File: src/rtl/gcd_pkg.sv
// Shared types and sizing helpers for the GCD requester.
package gcd_pkg;

   localparam int unsigned NBITS_DEFAULT = 8;
   localparam int unsigned DONE_CNT_W    = 16;

   typedef enum logic [2:0] {
      IDLE,
      LOAD,
      START,
      WAIT,
      RESP
   } req_state_t;

   // Timeout counter width; never narrower than one bit.
   function automatic int unsigned tw(input int unsigned timeout);
      return (timeout > 1) ? $clog2(timeout) : 1;
   endfunction

endpackage

File: src/rtl/gcd_timeout_counter.sv
// WAIT-cycle watchdog: counts enabled cycles and flags expiry after the
// cycle in which the count sits at its terminal value TIMEOUT-1.
module gcd_timeout_counter
   import gcd_pkg::*;
#(
   parameter int unsigned TIMEOUT = 1024
) (
   input  logic clk,
   input  logic rst,
   input  logic clr,
   input  logic en,
   output logic expired
);

   localparam int unsigned TW = tw(TIMEOUT);

   logic [TW-1:0] count;
   logic          at_term;

   assign at_term = (count == TW'(TIMEOUT - 1));

   // Count saturates at the terminal value; expiry is registered from it.
   always_ff @(posedge clk) begin
      if (rst || clr) begin
         count   <= '0;
         expired <= 1'b0;
      end else if (en) begin
         if (!at_term) begin
            count <= count + TW'(1);
         end
         expired <= at_term;
      end
   end

endmodule

File: src/rtl/gcd_requester.sv
// Initiator-side sequencer: hands one operand pair at a time to a GCD engine
// and returns its result (or a timeout abort) on a valid/ready stream.
module gcd_requester
   import gcd_pkg::*;
#(
   parameter int unsigned NBits   = NBITS_DEFAULT,
   parameter int unsigned TIMEOUT = 1024
) (
   input  logic                  clk,
   input  logic                  rst,
   input  logic                  in_valid,
   output logic                  in_ready,
   input  logic [NBits-1:0]      in_x,
   input  logic [NBits-1:0]      in_y,
   output logic [NBits-1:0]      eng_xi,
   output logic [NBits-1:0]      eng_yi,
   output logic                  eng_start,
   input  logic                  eng_rdy,
   input  logic [NBits-1:0]      eng_xo,
   output logic                  out_valid,
   input  logic                  out_ready,
   output logic [NBits-1:0]      out_gcd,
   output logic                  out_err,
   output logic                  busy,
   output logic [DONE_CNT_W-1:0] done_count
);

   req_state_t              state, state_nx;
   logic [NBits-1:0]        x_q, y_q, x_nx, y_nx;
   logic [NBits-1:0]        gcd_nx;
   logic                    err_nx;
   logic [DONE_CNT_W-1:0]   done_nx;
   logic                    expired;

   gcd_timeout_counter #(.TIMEOUT(TIMEOUT)) u_timeout (
      .clk     (clk),
      .rst     (rst),
      .clr     (state == START),
      .en      (state == WAIT),
      .expired (expired)
   );

   // Handshake flags decode straight from state; in_ready is masked by reset.
   assign in_ready  = (state == IDLE) && !rst;
   assign out_valid = (state == RESP);
   assign busy      = (state != IDLE);
   assign eng_xi    = x_q;
   assign eng_yi    = y_q;

   always_ff @(posedge clk) begin
      if (rst) begin
         state      <= IDLE;
         x_q        <= '0;
         y_q        <= '0;
         eng_start  <= 1'b0;
         out_gcd    <= '0;
         out_err    <= 1'b0;
         done_count <= '0;
      end else begin
         state      <= state_nx;
         x_q        <= x_nx;
         y_q        <= y_nx;
         eng_start  <= (state_nx == START);
         out_gcd    <= gcd_nx;
         out_err    <= err_nx;
         done_count <= done_nx;
      end
   end

   // Engine rdy/xo are only looked at in WAIT, so stale completions are ignored.
   always_comb begin
      state_nx = state;
      x_nx     = x_q;
      y_nx     = y_q;
      gcd_nx   = out_gcd;
      err_nx   = out_err;
      done_nx  = done_count;
      unique case (state)
         IDLE: begin
            if (in_valid) begin
               x_nx     = in_x;
               y_nx     = in_y;
               state_nx = LOAD;
            end
         end
         LOAD:  state_nx = START;
         START: state_nx = WAIT;
         WAIT: begin
            if (eng_rdy) begin
               gcd_nx   = eng_xo;
               err_nx   = 1'b0;
               state_nx = RESP;
            end else if (expired) begin
               gcd_nx   = '0;
               err_nx   = 1'b1;
               state_nx = RESP;
            end
         end
         RESP: begin
            if (out_ready) begin
               state_nx = IDLE;
               if (!out_err) begin
                  done_nx = done_count + DONE_CNT_W'(1);
               end
            end
         end
         default: state_nx = IDLE;
      endcase
   end

endmodule

File: config.mk
export PLATFORM = asap7
export DESIGN_NAME = gcd_requester
export DESIGN_NICKNAME = d
export VERILOG_FILES = /design/src/rtl/gcd_pkg.sv /design/src/rtl/gcd_timeout_counter.sv /design/src/rtl/gcd_requester.sv
export SDC_FILE = /design/constraint.sdc
export NUM_CORES = 1
export LEC_CHECK = 0
export BUFFER_PORTS_ARGS = -buffer_cell BUFx2_ASAP7_75t_R
export CORE_ASPECT_RATIO = 0.6
export CORE_MARGIN = 2
export CORE_UTILIZATION = 49
export CORNER = TC
export CTS_CLUSTER_DIAMETER = 15
export DETAILED_ROUTE_END_ITERATION = 8
export GPL_ROUTABILITY_DRIVEN = 0
export PLACE_DENSITY = 0.81
export SLEW_MARGIN = 20
export SYNTH_ARGS = -nofsm -noshare
export SYNTH_HDL_FRONTEND = slang
export SYNTH_SLANG_ARGS = --single-unit
File: constraint.sdc
# times in ps, capacitances in fF
create_clock -name clk -period 220 [get_ports clk]
set_input_delay 22 -clock clk [delete_from_list [all_inputs] [get_ports clk]]
set_output_delay 22 -clock clk [all_outputs]
set_load 0.5 [all_outputs]
==> summary.txt, run 1 <==
Most instantiated cells after synthesis: DFFHQNx1 (56), INVx1 (52), AO21x1 (30)
Portion of synthesized cell area occupied by the leading cell type: 0.4074
Count of mapped cells out of synthesis: 314
Max-slew headroom: 0.7418
Critical path class: register to register
Flop pwr share: 0.510
Tcrit/Tclk final: 1.133
Antenna Cells: 0
Leakage: 59.34 nW
Number of remaining DRC errors: 0
Post-synthesis share of cell area spent on full adders, half adders and majority gates: 0
# setup viols final: 24
Pin count of the biggest net entering global routing: 28
Tightest Hold Check Type: input port to register
IO Count: 74
Dominant cell type by area after synthesis: DFFHQNx1
Cell-internal power: 0.4663 mW
Fraction of layout cells with a size suffix above 1: 0.5196
Distinct cell type count after synthesis: 29
Required time worst endpoint: 266 ps
Row Count: 25
Final-layout setup total negative slack: -344.5 ps
Run status: finished, violations left
Combinational family with the most area after synthesis: compound AO/OA/AOI/OAI gates
Post-synthesis compound-gate area fraction: 0.2656
Post-synthesis to final-layout area growth: 41.54%
Power density relative to cell area: 11140 nW/um2
Max H-tree Level: 2
Max cap viols: 0
Most frequently used flop master after synthesis: DFFHQNx1
Failing checks: setup timing
Global-route usage over all layers: 0.07196
Cells taking the most area after synthesis: DFFHQNx1 (41%), OA211x2 (6.7%), AO21x1 (6.5%)
Post-DP HPWL: 729.2 um
CP Capture Type: register
Initial cell density of the core: 0.5114
Worst setup slack after layout: -29.15 ps
Number of clock sinks seen by CTS: 56
Nature of the critical path startpoint: register
Top fanout value on the critical path: 6
Fraction of the mapped netlist area in simple logic gates: 0.2295
Number of warnings printed during yosys synthesis: 1
Unrepaired setup endpoints after global routing: yes
Clock power frac: 0.261
Worst-case hold slack: 4.769 ps
Via count of the first global-routing pass: 3337
XOR/XNOR Fraction of Synth Area: 0.004001
Clock latency on the worst-skew pair: 60 ps
Count of TritonRoute iterations in the first routing pass: 4
First-pass GRT wire length: 1631 um
Switching power: 0.1657 mW
Die boundary height: 11.01 um
Detailed-route wire length per cell: 2.045 um
GR Overflow Total: 0
Total of buffers placed on input and output ports: 73
Clk root buf: BUFx4
Vias: 3675
Synthesized area per cell: 0.1276 um2
Flops & latches, synth: 56
Post-Route Skew: 3.402 ps
Share of async-settable or async-resettable flops after synthesis: 0
Slew at the pin closest to its max-slew limit: 82.64 ps
Area of the core region: 78.37 um2
Share of power burned in combinational logic: 0.229
Antenna Nets Post-Route: 0
Netlist area before placement: 40.08 um2
Clock transition at the registers of the reported paths: 31 ps
Final Slew Violations: 0
Number of buffers created by CTS: 5
Via-to-Cell Ratio: 6.869
Buffer depth of the longest clock path: 2
Min Tclk post-route: 249.2 ps
Achievable Freq: 4.014 GHz
Synthesized Nets: 343
Register-to-register path setup slack: -29 ps
Number of DRC violations after detailed-routing iteration 0: 82
Switching part of the total: 0.2622
Die area: 172.5 um2
Drt total wl: 1094 um
Crit path DAT: 295 ps
Worst voltage drop across the vdd grid: 4.021 mV
Count of endpoints failing hold in the final timing report: 0
CTS tree: done
Width of the chip: 15.68 um
Number of nets at the end of the flow: 513
Seq/Total Area, Yosys: 0.4074
Top-count cell post-synth: DFFHQNx1
==> critical path, cell delays in order, from the launching register on <==
cell      delay, ps
DFFHQNx1         62
BUFx3            24
NAND2x1          14
OR5x1            59
BUFx3            34
OA31x2           26
NOR3x1           15
==> area by class of cell <==
type | instances | area, um2
repair buffers | 179 | 14.89
fillers | 374 | 21.64
clock buffers | 7 | 0.7873
inverters | 53 | 2.435
well taps | 50 | 1.458
flip-flops and latches | 56 | 16.33
clock inverters | 1 | 0.07290
multi-input cells | 189 | 20.76
==> registers in the layout (all words and copies together), names as in the netlist <==
name	flops
eng_start	1
out_gcd	8
state	3
u_timeout.count	10
u_timeout.expired	1
eng_xi	8
done_count	16
out_err	1
eng_yi	8
==> worst paths after layout <==
kind / start / end / cells after the start
setup reg to reg: state[0] / done_count[15] / 6
setup / recovery: state[0] / done_count[15] / 6
hold / removal: out_ready / state[2] / 4
hold reg to reg: out_gcd[1] / out_gcd[1] / 2
==> metrics by stage <==
| stage | util | total power [mW] | setup WS (ps) | std cells | area (um2) |
|---|---|---|---|---|---|
| detailed placement | 0.6367 | 0.4462 | -27.89 | 467 | 49.89 |
| finish | 0.7239 | 0.6321 | -29.15 | 535 | 56.73 |
| CTS | 0.7040 | 0.6202 | -31.07 | 525 | 55.17 |
| floorplan | - | 0.4074 | -21.88 | 314 | 40.42 |
| global placement | 0.6367 | 0.4453 | -24.33 | 467 | 49.89 |
| global route | 0.7239 | 0.6455 | -36.82 | 535 | 56.73 |
==> routing by layer <==
| layer | part of all wire | vias up | GRT usage | wire [um] |
|---|---|---|---|---|
| M7 | 0 | - | 0 | 0 |
| M6 | 0 | 0 | 0 | 0 |
| M5 | 0.030 | 0 | 0.01756 | 33 |
| M4 | 0.17 | 38 | 0.04874 | 191 |
| M3 | 0.43 | 321 | 0.1239 | 466 |
| M2 | 0.37 | 1879 | 0.1627 | 403 |
| M1 | - | 1437 | - | - |
==> cells by family after synthesis <==
logic type	count (synthesis)
xor+xnor	1
simple gates	94
buf+inv	71
compound gates	92
flops	56
==> timing repair <==
item	in CTS	in global routing
hold buffers	34	1
hold endpoints to repair	28	1
cloned	2	3
resized for setup	15	15
pin swaps	17	12
setup buffers	14	9
setup endpoints to repair	39	53
==> power by group through the flow <==
stage / registers [mW] / clock network, mW / logic [mW]
after global routing: 0.323 / 0.172 / 0.151
after detailed placement: 0.336 / 0 / 0.110
after global placement: 0.336 / 0 / 0.109
after floorplan: 0.336 / 0 / 0.0715
final: 0.322 / 0.165 / 0.145
after CTS: 0.323 / 0.163 / 0.134
==> cells in the final DEF, fill, tap and decap left out <==
cell,count
BUFx2,107
BUFx3,63
DFFHQNx1,56
INVx1,47
AO21x1,30
OA211x2,23
NAND2x1,16
AND3x1,12
OR4x1,12
AOI21x1,12
OR3x1,11
NOR2x1,9
OA21x2,9
OAI21x1,8
BUFx6f,7
OR5x1,6
BUFx4,6
OA31x2,5
AND4x1,5
INVx2,4
AND2x2,4
AND5x1,4
INVx3,3
AOI211x1,3
OR2x2,3
NOR3x1,2
AO31x2,2
OR2x4,2
AND3x2,2
AND5x2,2
NAND2x2,2
BUFx12f,2
AND3x4,1
AND2x4,1
OR4x2,1
NOR2x2,1
XNOR2x2,1
BUFx10,1
No activity file was read; power rests on OpenSTA's default activity.
==> run 2, diff against run 1 <==
BUFFER_PORTS_ARGS = not set   (was -buffer_cell BUFx2_ASAP7_75t_R)
CORE_UTILIZATION = 57   (was 49)
DONT_BUFFER_PORTS = 1   (was not set)
PLACE_DENSITY = 0.82   (was 0.81)
==> summary.txt, run 2 (same netlist as run 1, synthesis figures left out) <==
Fraction of layout cells with a size suffix above 1: 0.4351 (-0.08449)
Tcrit/Tclk final: 1.087 (-0.04512)
Worst setup slack after layout: -19.22 ps (+9.927 ps)
Placement-stage cell area: 44.89 um2 (-10%)
Antenna Cells: 0 (unchanged)
Number of nets at the end of the flow: 444 (-13%)
Nature of the critical path startpoint: register
Count of endpoints failing hold in the final timing report: 13 (+13)
Clk root buf: BUFx4
# setup viols final: 33 (+38%)
CP Capture Type: register
Placed cells: 393 (-16%)
IO Count: 74 (unchanged)
Via count of the first global-routing pass: 3183 (-4.6%)
M4 Wirelength: 193 um (+1.0%)
Tightest Hold Check Type: input port to register
Failing checks: hold timing, setup timing
Row Count: 23 (-8.0%)
Area of the core region: 66.73 um2 (-15%)
Pin count of the biggest net entering global routing: 22 (-21%)
Antenna Nets Post-Route: 0 (unchanged)
Worst voltage drop across the vdd grid: 10.26 mV (+160%)
First-pass GRT wire length: 1591 um (-2.5%)
Number of buffers created by CTS: 5 (unchanged)
Post-route M2 wirelength: 341 um (-15%)
Final-layout setup total negative slack: -298.7 ps (+45.78 ps)
Area of all placed cells without fillers: 51.64 um2 (-9.0%)
Worst-case hold slack: -48.58 ps (-53.35 ps)
Detailed-route wire length per cell: 2.255 um (+10%)
Setup slack at placement: -29.19 ps (-1.301 ps)
Max cap viols: 0 (unchanged)
Required time worst endpoint: 280 ps (+14 ps)
Min Tclk post-route: 239.2 ps (-9.927 ps)
Initial cell density of the core: 0.6006 (+0.08917)
Leakage: 53.33 nW (-10%)
Clock transition at the registers of the reported paths: 33 ps (+2 ps)
Vias: 3431 (-6.6%)
Unrepaired setup endpoints after global routing: yes
Highest-count cells in the layout ignoring fill and taps: BUFx3 (58), DFFHQNx1 (56), INVx1 (51)
Most flop-heavy register: done_count
Number of DRC violations after detailed-routing iteration 0: 111 (+35%)
Global-route usage over all layers: 0.07786 (+0.005903)
M3 WL: 458 um (-1.7%)
Count of TritonRoute iterations in the first routing pass: 4 (unchanged)
Post-synthesis to final-layout area growth: 28.85%
Slowest-stage cell, CP: DFFHQNx1
Utilization after layout: 0.7739 (+0.04996)
Max-slew headroom: 0.7468 (+0.005014)
Delay of the slowest critical-path stage: 63 ps (about the same)
CP Cell Sequence: BUFx3, NAND2x2, OR5x1, BUFx6f, BUFx6f, OA31x2, OA21x2
Post-DP HPWL: 691.1 um (-5.2%)
Final Slew Violations: 0 (unchanged)
Number of remaining DRC errors: 0 (unchanged)
Width of the chip: 14.83 um (-5.4%)
Die boundary height: 10.50 um (-4.6%)
Max H-tree Level: 2 (unchanged)
Top fanout value on the critical path: 5 (-1)
Biggest regs: done_count: 16 flops, u_timeout.count: 10 flops
Die area: 155.6 um2 (-9.8%)
Post-Layout Cell Count: 462 (-14%)
Register-to-register path setup slack: -19 ps (+10 ps)
Max FFs per register: 16 (unchanged)
Slew at the pin closest to its max-slew limit: 81.03 ps (-1.605 ps)
Critical path class: register to register
Overall power consumption: 0.6116 mW (-3.2%)
Clock latency on the worst-skew pair: 61 ps (about the same)
Most numerous cell on the critical path: BUFx6f
Drt total wl: 1042 um (-4.8%)
Number of clock sinks seen by CTS: 56 (unchanged)
Power density relative to cell area: 11840 nW/um2 (+6.3%)
Crit path DAT: 299 ps (+4 ps)
CTS tree: done
Run status: finished, violations left
Achievable Freq: 4.180 GHz (+4.1%)
Most common cell after layout, fill and taps aside: BUFx3
Number of hold buffers added after CTS: 38 (+12%)
GR Overflow Total: 0 (unchanged)
Total of buffers placed on input and output ports: 0 (-100%)
Via-to-Cell Ratio: 7.426 (+8.1%)
Buffer depth of the longest clock path: 2 (unchanged)
Post-Route Skew: 4.171 ps (+0.7690 ps)
[run 2: changes by cell type in the layout (fill, tap and decap cells not counted), sizes merged]
| cell | delta |
|---|---|
| BUF | -69 |
| INV | +1 |
| AND5 | -1 |
[run 2: per-layer routing]
layer / GRT usage / share of wire / vias to the layer above
M7: 0 / 0 / -
M1: - / - / 1295
M5: 0.02250 / 0.047 / 0
M3: 0.1440 / 0.44 / 312
M6: 0 / 0 / 0
M2: 0.1573 / 0.33 / 1766
M4: 0.05782 / 0.19 / 58
[run 2: area by class of cell]
type                       count  area [um2]
multi-input combinational    188       20.66
tap                           46       1.341
clock buffer                   6      0.7144
inverter                      53       2.377
fill                         275       15.09
timing repair buffer         111       10.00
clock inverter                 2      0.2187
sequential                    56       16.33
[run 2: critical path, delay by kind of cell (launching register included)]
family          cells  cell delay, ps
buf+inv             3              70
flops               1              63
simple gates        2              56
compound gates      2              47
[run 2: repair_timing]
| item | 4_1_cts | 5_1_grt |
|---|---|---|
| setup buffers | 18 | 5 |
| setup endpoints to repair | 39 | 44 |
| resized for setup | 19 | 7 |
| pin swaps | 19 | 14 |
| gates cloned | 2 | 0 |
| endpoints found under the hold margin | 37 | 13 |
[run 2: path summary, 6_finish.rpt]
kind / from / to / cells past startpoint
hold reg to reg: out_gcd[2] / out_gcd[2] / 2
setup reg to reg: state[0] / done_count[11] / 7
setup / recovery: state[0] / done_count[11] / 7
hold / removal: rst / done_count[9] / 1
[run 2: power breakdown]
part	switching [mW]	internal [mW]
clock	0.103	0.0670
sequential	0.00477	0.318
combinational	0.0560	0.0628
==> run 3, diff against run 2 <==
REMOVE_ABC_BUFFERS = 1   (was not set)
==> summary.txt, run 3 (same netlist as run 1, synthesis figures left out) <==
Global-route usage over all layers: 0.07851 (+0.0006444)
Post-Route Skew: 5.553 ps (+1.382 ps)
Biggest regs: done_count: 16 flops, u_timeout.count: 10 flops
Final Slew Violations: 0 (unchanged)
Worst voltage drop across the vdd grid: 8.998 mV (-12%)
Slew at the pin closest to its max-slew limit: 102.9 ps (+21.82 ps)
# setup viols final: 39 (+18%)
Power density relative to cell area: 11340 nW/um2 (-4.3%)
Clk root buf: BUFx4
Nature of the critical path startpoint: register
Placement-stage cell area: 45.31 um2 (+0.94%)
IO Count: 74 (unchanged)
Post-synthesis to final-layout area growth: 37.14%
M3 WL: 546 um (+19%)
Total of buffers placed on input and output ports: 0 (unchanged)
Via-to-Cell Ratio: 7.542 (+1.5%)
Number of buffers created by CTS: 5 (unchanged)
Width of the chip: 14.83 um (unchanged)
Clock transition at the registers of the reported paths: 33 ps (about the same)
Final-layout setup total negative slack: -465.3 ps (-166.6 ps)
Leakage: 58.50 nW (+9.7%)
Sequential cell area: 16.33 um2 (unchanged)
Worst-case hold slack: 0.5798 ps (+49.16 ps)
Run status: finished, violations left
Crit path DAT: 305 ps (+6 ps)
Critical path class: register to register
Failing checks: setup timing
Die area: 155.6 um2 (unchanged)
Max-slew headroom: 0.6786 (-0.06817)
Count of endpoints failing hold in the final timing report: 0 (-13)
Post-DP HPWL: 692.6 um (+0.22%)
Vias: 3816 (+11%)
Tcrit/Tclk final: 1.118 (+0.03040)
Detailed-route wire length per cell: 2.366 um (+4.9%)
Antenna Nets Post-Route: 0 (unchanged)
Number of DRC violations after detailed-routing iteration 0: 100 (-9.9%)
Achievable Freq: 4.066 GHz (-2.7%)
Utilization after layout: 0.8237 (+0.04981)
Count of TritonRoute iterations in the first routing pass: 4 (unchanged)
Area of the core region: 66.73 um2 (unchanged)
GR Overflow Total: 0 (unchanged)
Pin count of the biggest net entering global routing: 19 (-14%)
Die boundary height: 10.50 um (unchanged)
Min Tclk post-route: 245.9 ps (+6.688 ps)
CTS tree: done
Number of nets at the end of the flow: 488 (+9.9%)
Via count of the first global-routing pass: 3203 (+0.63%)
Max H-tree Level: 2 (unchanged)
Drt total wl: 1197 um (+15%)
Highest-count cells in the layout ignoring fill and taps: BUFx3 (75), BUFx2 (63), DFFHQNx1 (56)
Top fanout value on the critical path: 8 (+3)
Initial cell density of the core: 0.6006 (unchanged)
Placed cells: 398 (+1.3%)
Max cap viols: 0 (unchanged)
CP Capture Type: register
Unrepaired setup endpoints after global routing: yes
Buffer depth of the longest clock path: 2 (unchanged)
Antenna Cells: 0 (unchanged)
Required time worst endpoint: 279 ps (about the same)
Most flop-heavy register: done_count
First-pass GRT wire length: 1606 um (+0.94%)
Row Count: 23 (unchanged)
M4 Wirelength: 225 um (+17%)
Area of all placed cells without fillers: 54.97 um2 (+6.4%)
Number of clock sinks seen by CTS: 56 (unchanged)
Max FFs per register: 16 (unchanged)
Tightest Hold Check Type: input port to register
Clock latency on the worst-skew pair: 63 ps (+2 ps)
Post-Layout Cell Count: 506 (+9.5%)
Fraction of layout cells with a size suffix above 1: 0.4891 (+0.05403)
Filler Cells Inserted: 225 (-18%)
Most common cell after layout, fill and taps aside: BUFx3
Multi-input gate area in the final layout: 20.28 um2 (-1.8%)
Number of remaining DRC errors: 0 (unchanged)
Post-route M2 wirelength: 371 um (+8.8%)
Worst setup slack after layout: -25.91 ps (-6.688 ps)
[run 3: path summary, 6_finish.rpt]
| check | slack (ps) | startpoint | to | cells after the start |
|---|---|---|---|---|
| max | -26 | state[0] | done_count[10] | 6 |
| min | 0.6 | eng_rdy | out_gcd[0] | 4 |
| max reg2reg | -26 | state[0] | done_count[10] | 6 |
| min reg2reg | 68 | out_gcd[1] | out_gcd[1] | 2 |
[run 3: where the power goes]
group,internal [mW],switching [mW]
clock,0.0514,0.106
combinational,0.0793,0.0639
sequential,0.318,0.00526
total,0.448,0.175
[run 3: layout make-up]
cell class / instances / area share
inverters: 53 / 0.04350
clock inverters: 2 / 0.003448
clock buffers: 6 / 0.01061
well taps: 46 / 0.02440
flip-flops and latches: 56 / 0.2971
multi-input cells: 187 / 0.3690
repair buffers: 156 / 0.2520
[run 3: through the flow]
step	power, mW	setup WS, ps
final	0.6233	-25.91
after global routing	0.6332	-29.14
after CTS	0.5919	-22.50
after detailed placement	0.4214	-22.94
after global placement	0.4208	-21.13
after floorplan	0.3952	-52.70
[run 3: per-layer routing]
metal,vias up,track usage,part of all wire
M6,0,0,0
M4,57,0.05263,0.19
M7,-,0,0
M5,0,0.01622,0.044
M1,1382,-,-
M2,1982,0.1647,0.31
M3,395,0.1493,0.46
[run 3: timing repair]
item                       CTS  global route
setup buffers               11            20
gates cloned                 0             2
resized for setup           11            18
hold buffers                65            14
hold endpoints to repair    35            14
setup endpoints to repair   39            48
pin swaps                   15            19
[run 3: worst max-delay path, stage by stage (launching register included)]
cell	delay (ps)
DFFHQNx1	63
BUFx3	23
NAND2x1	11
OR5x1	48
BUFx6f	23
OR4x1	37
OA211x2	36
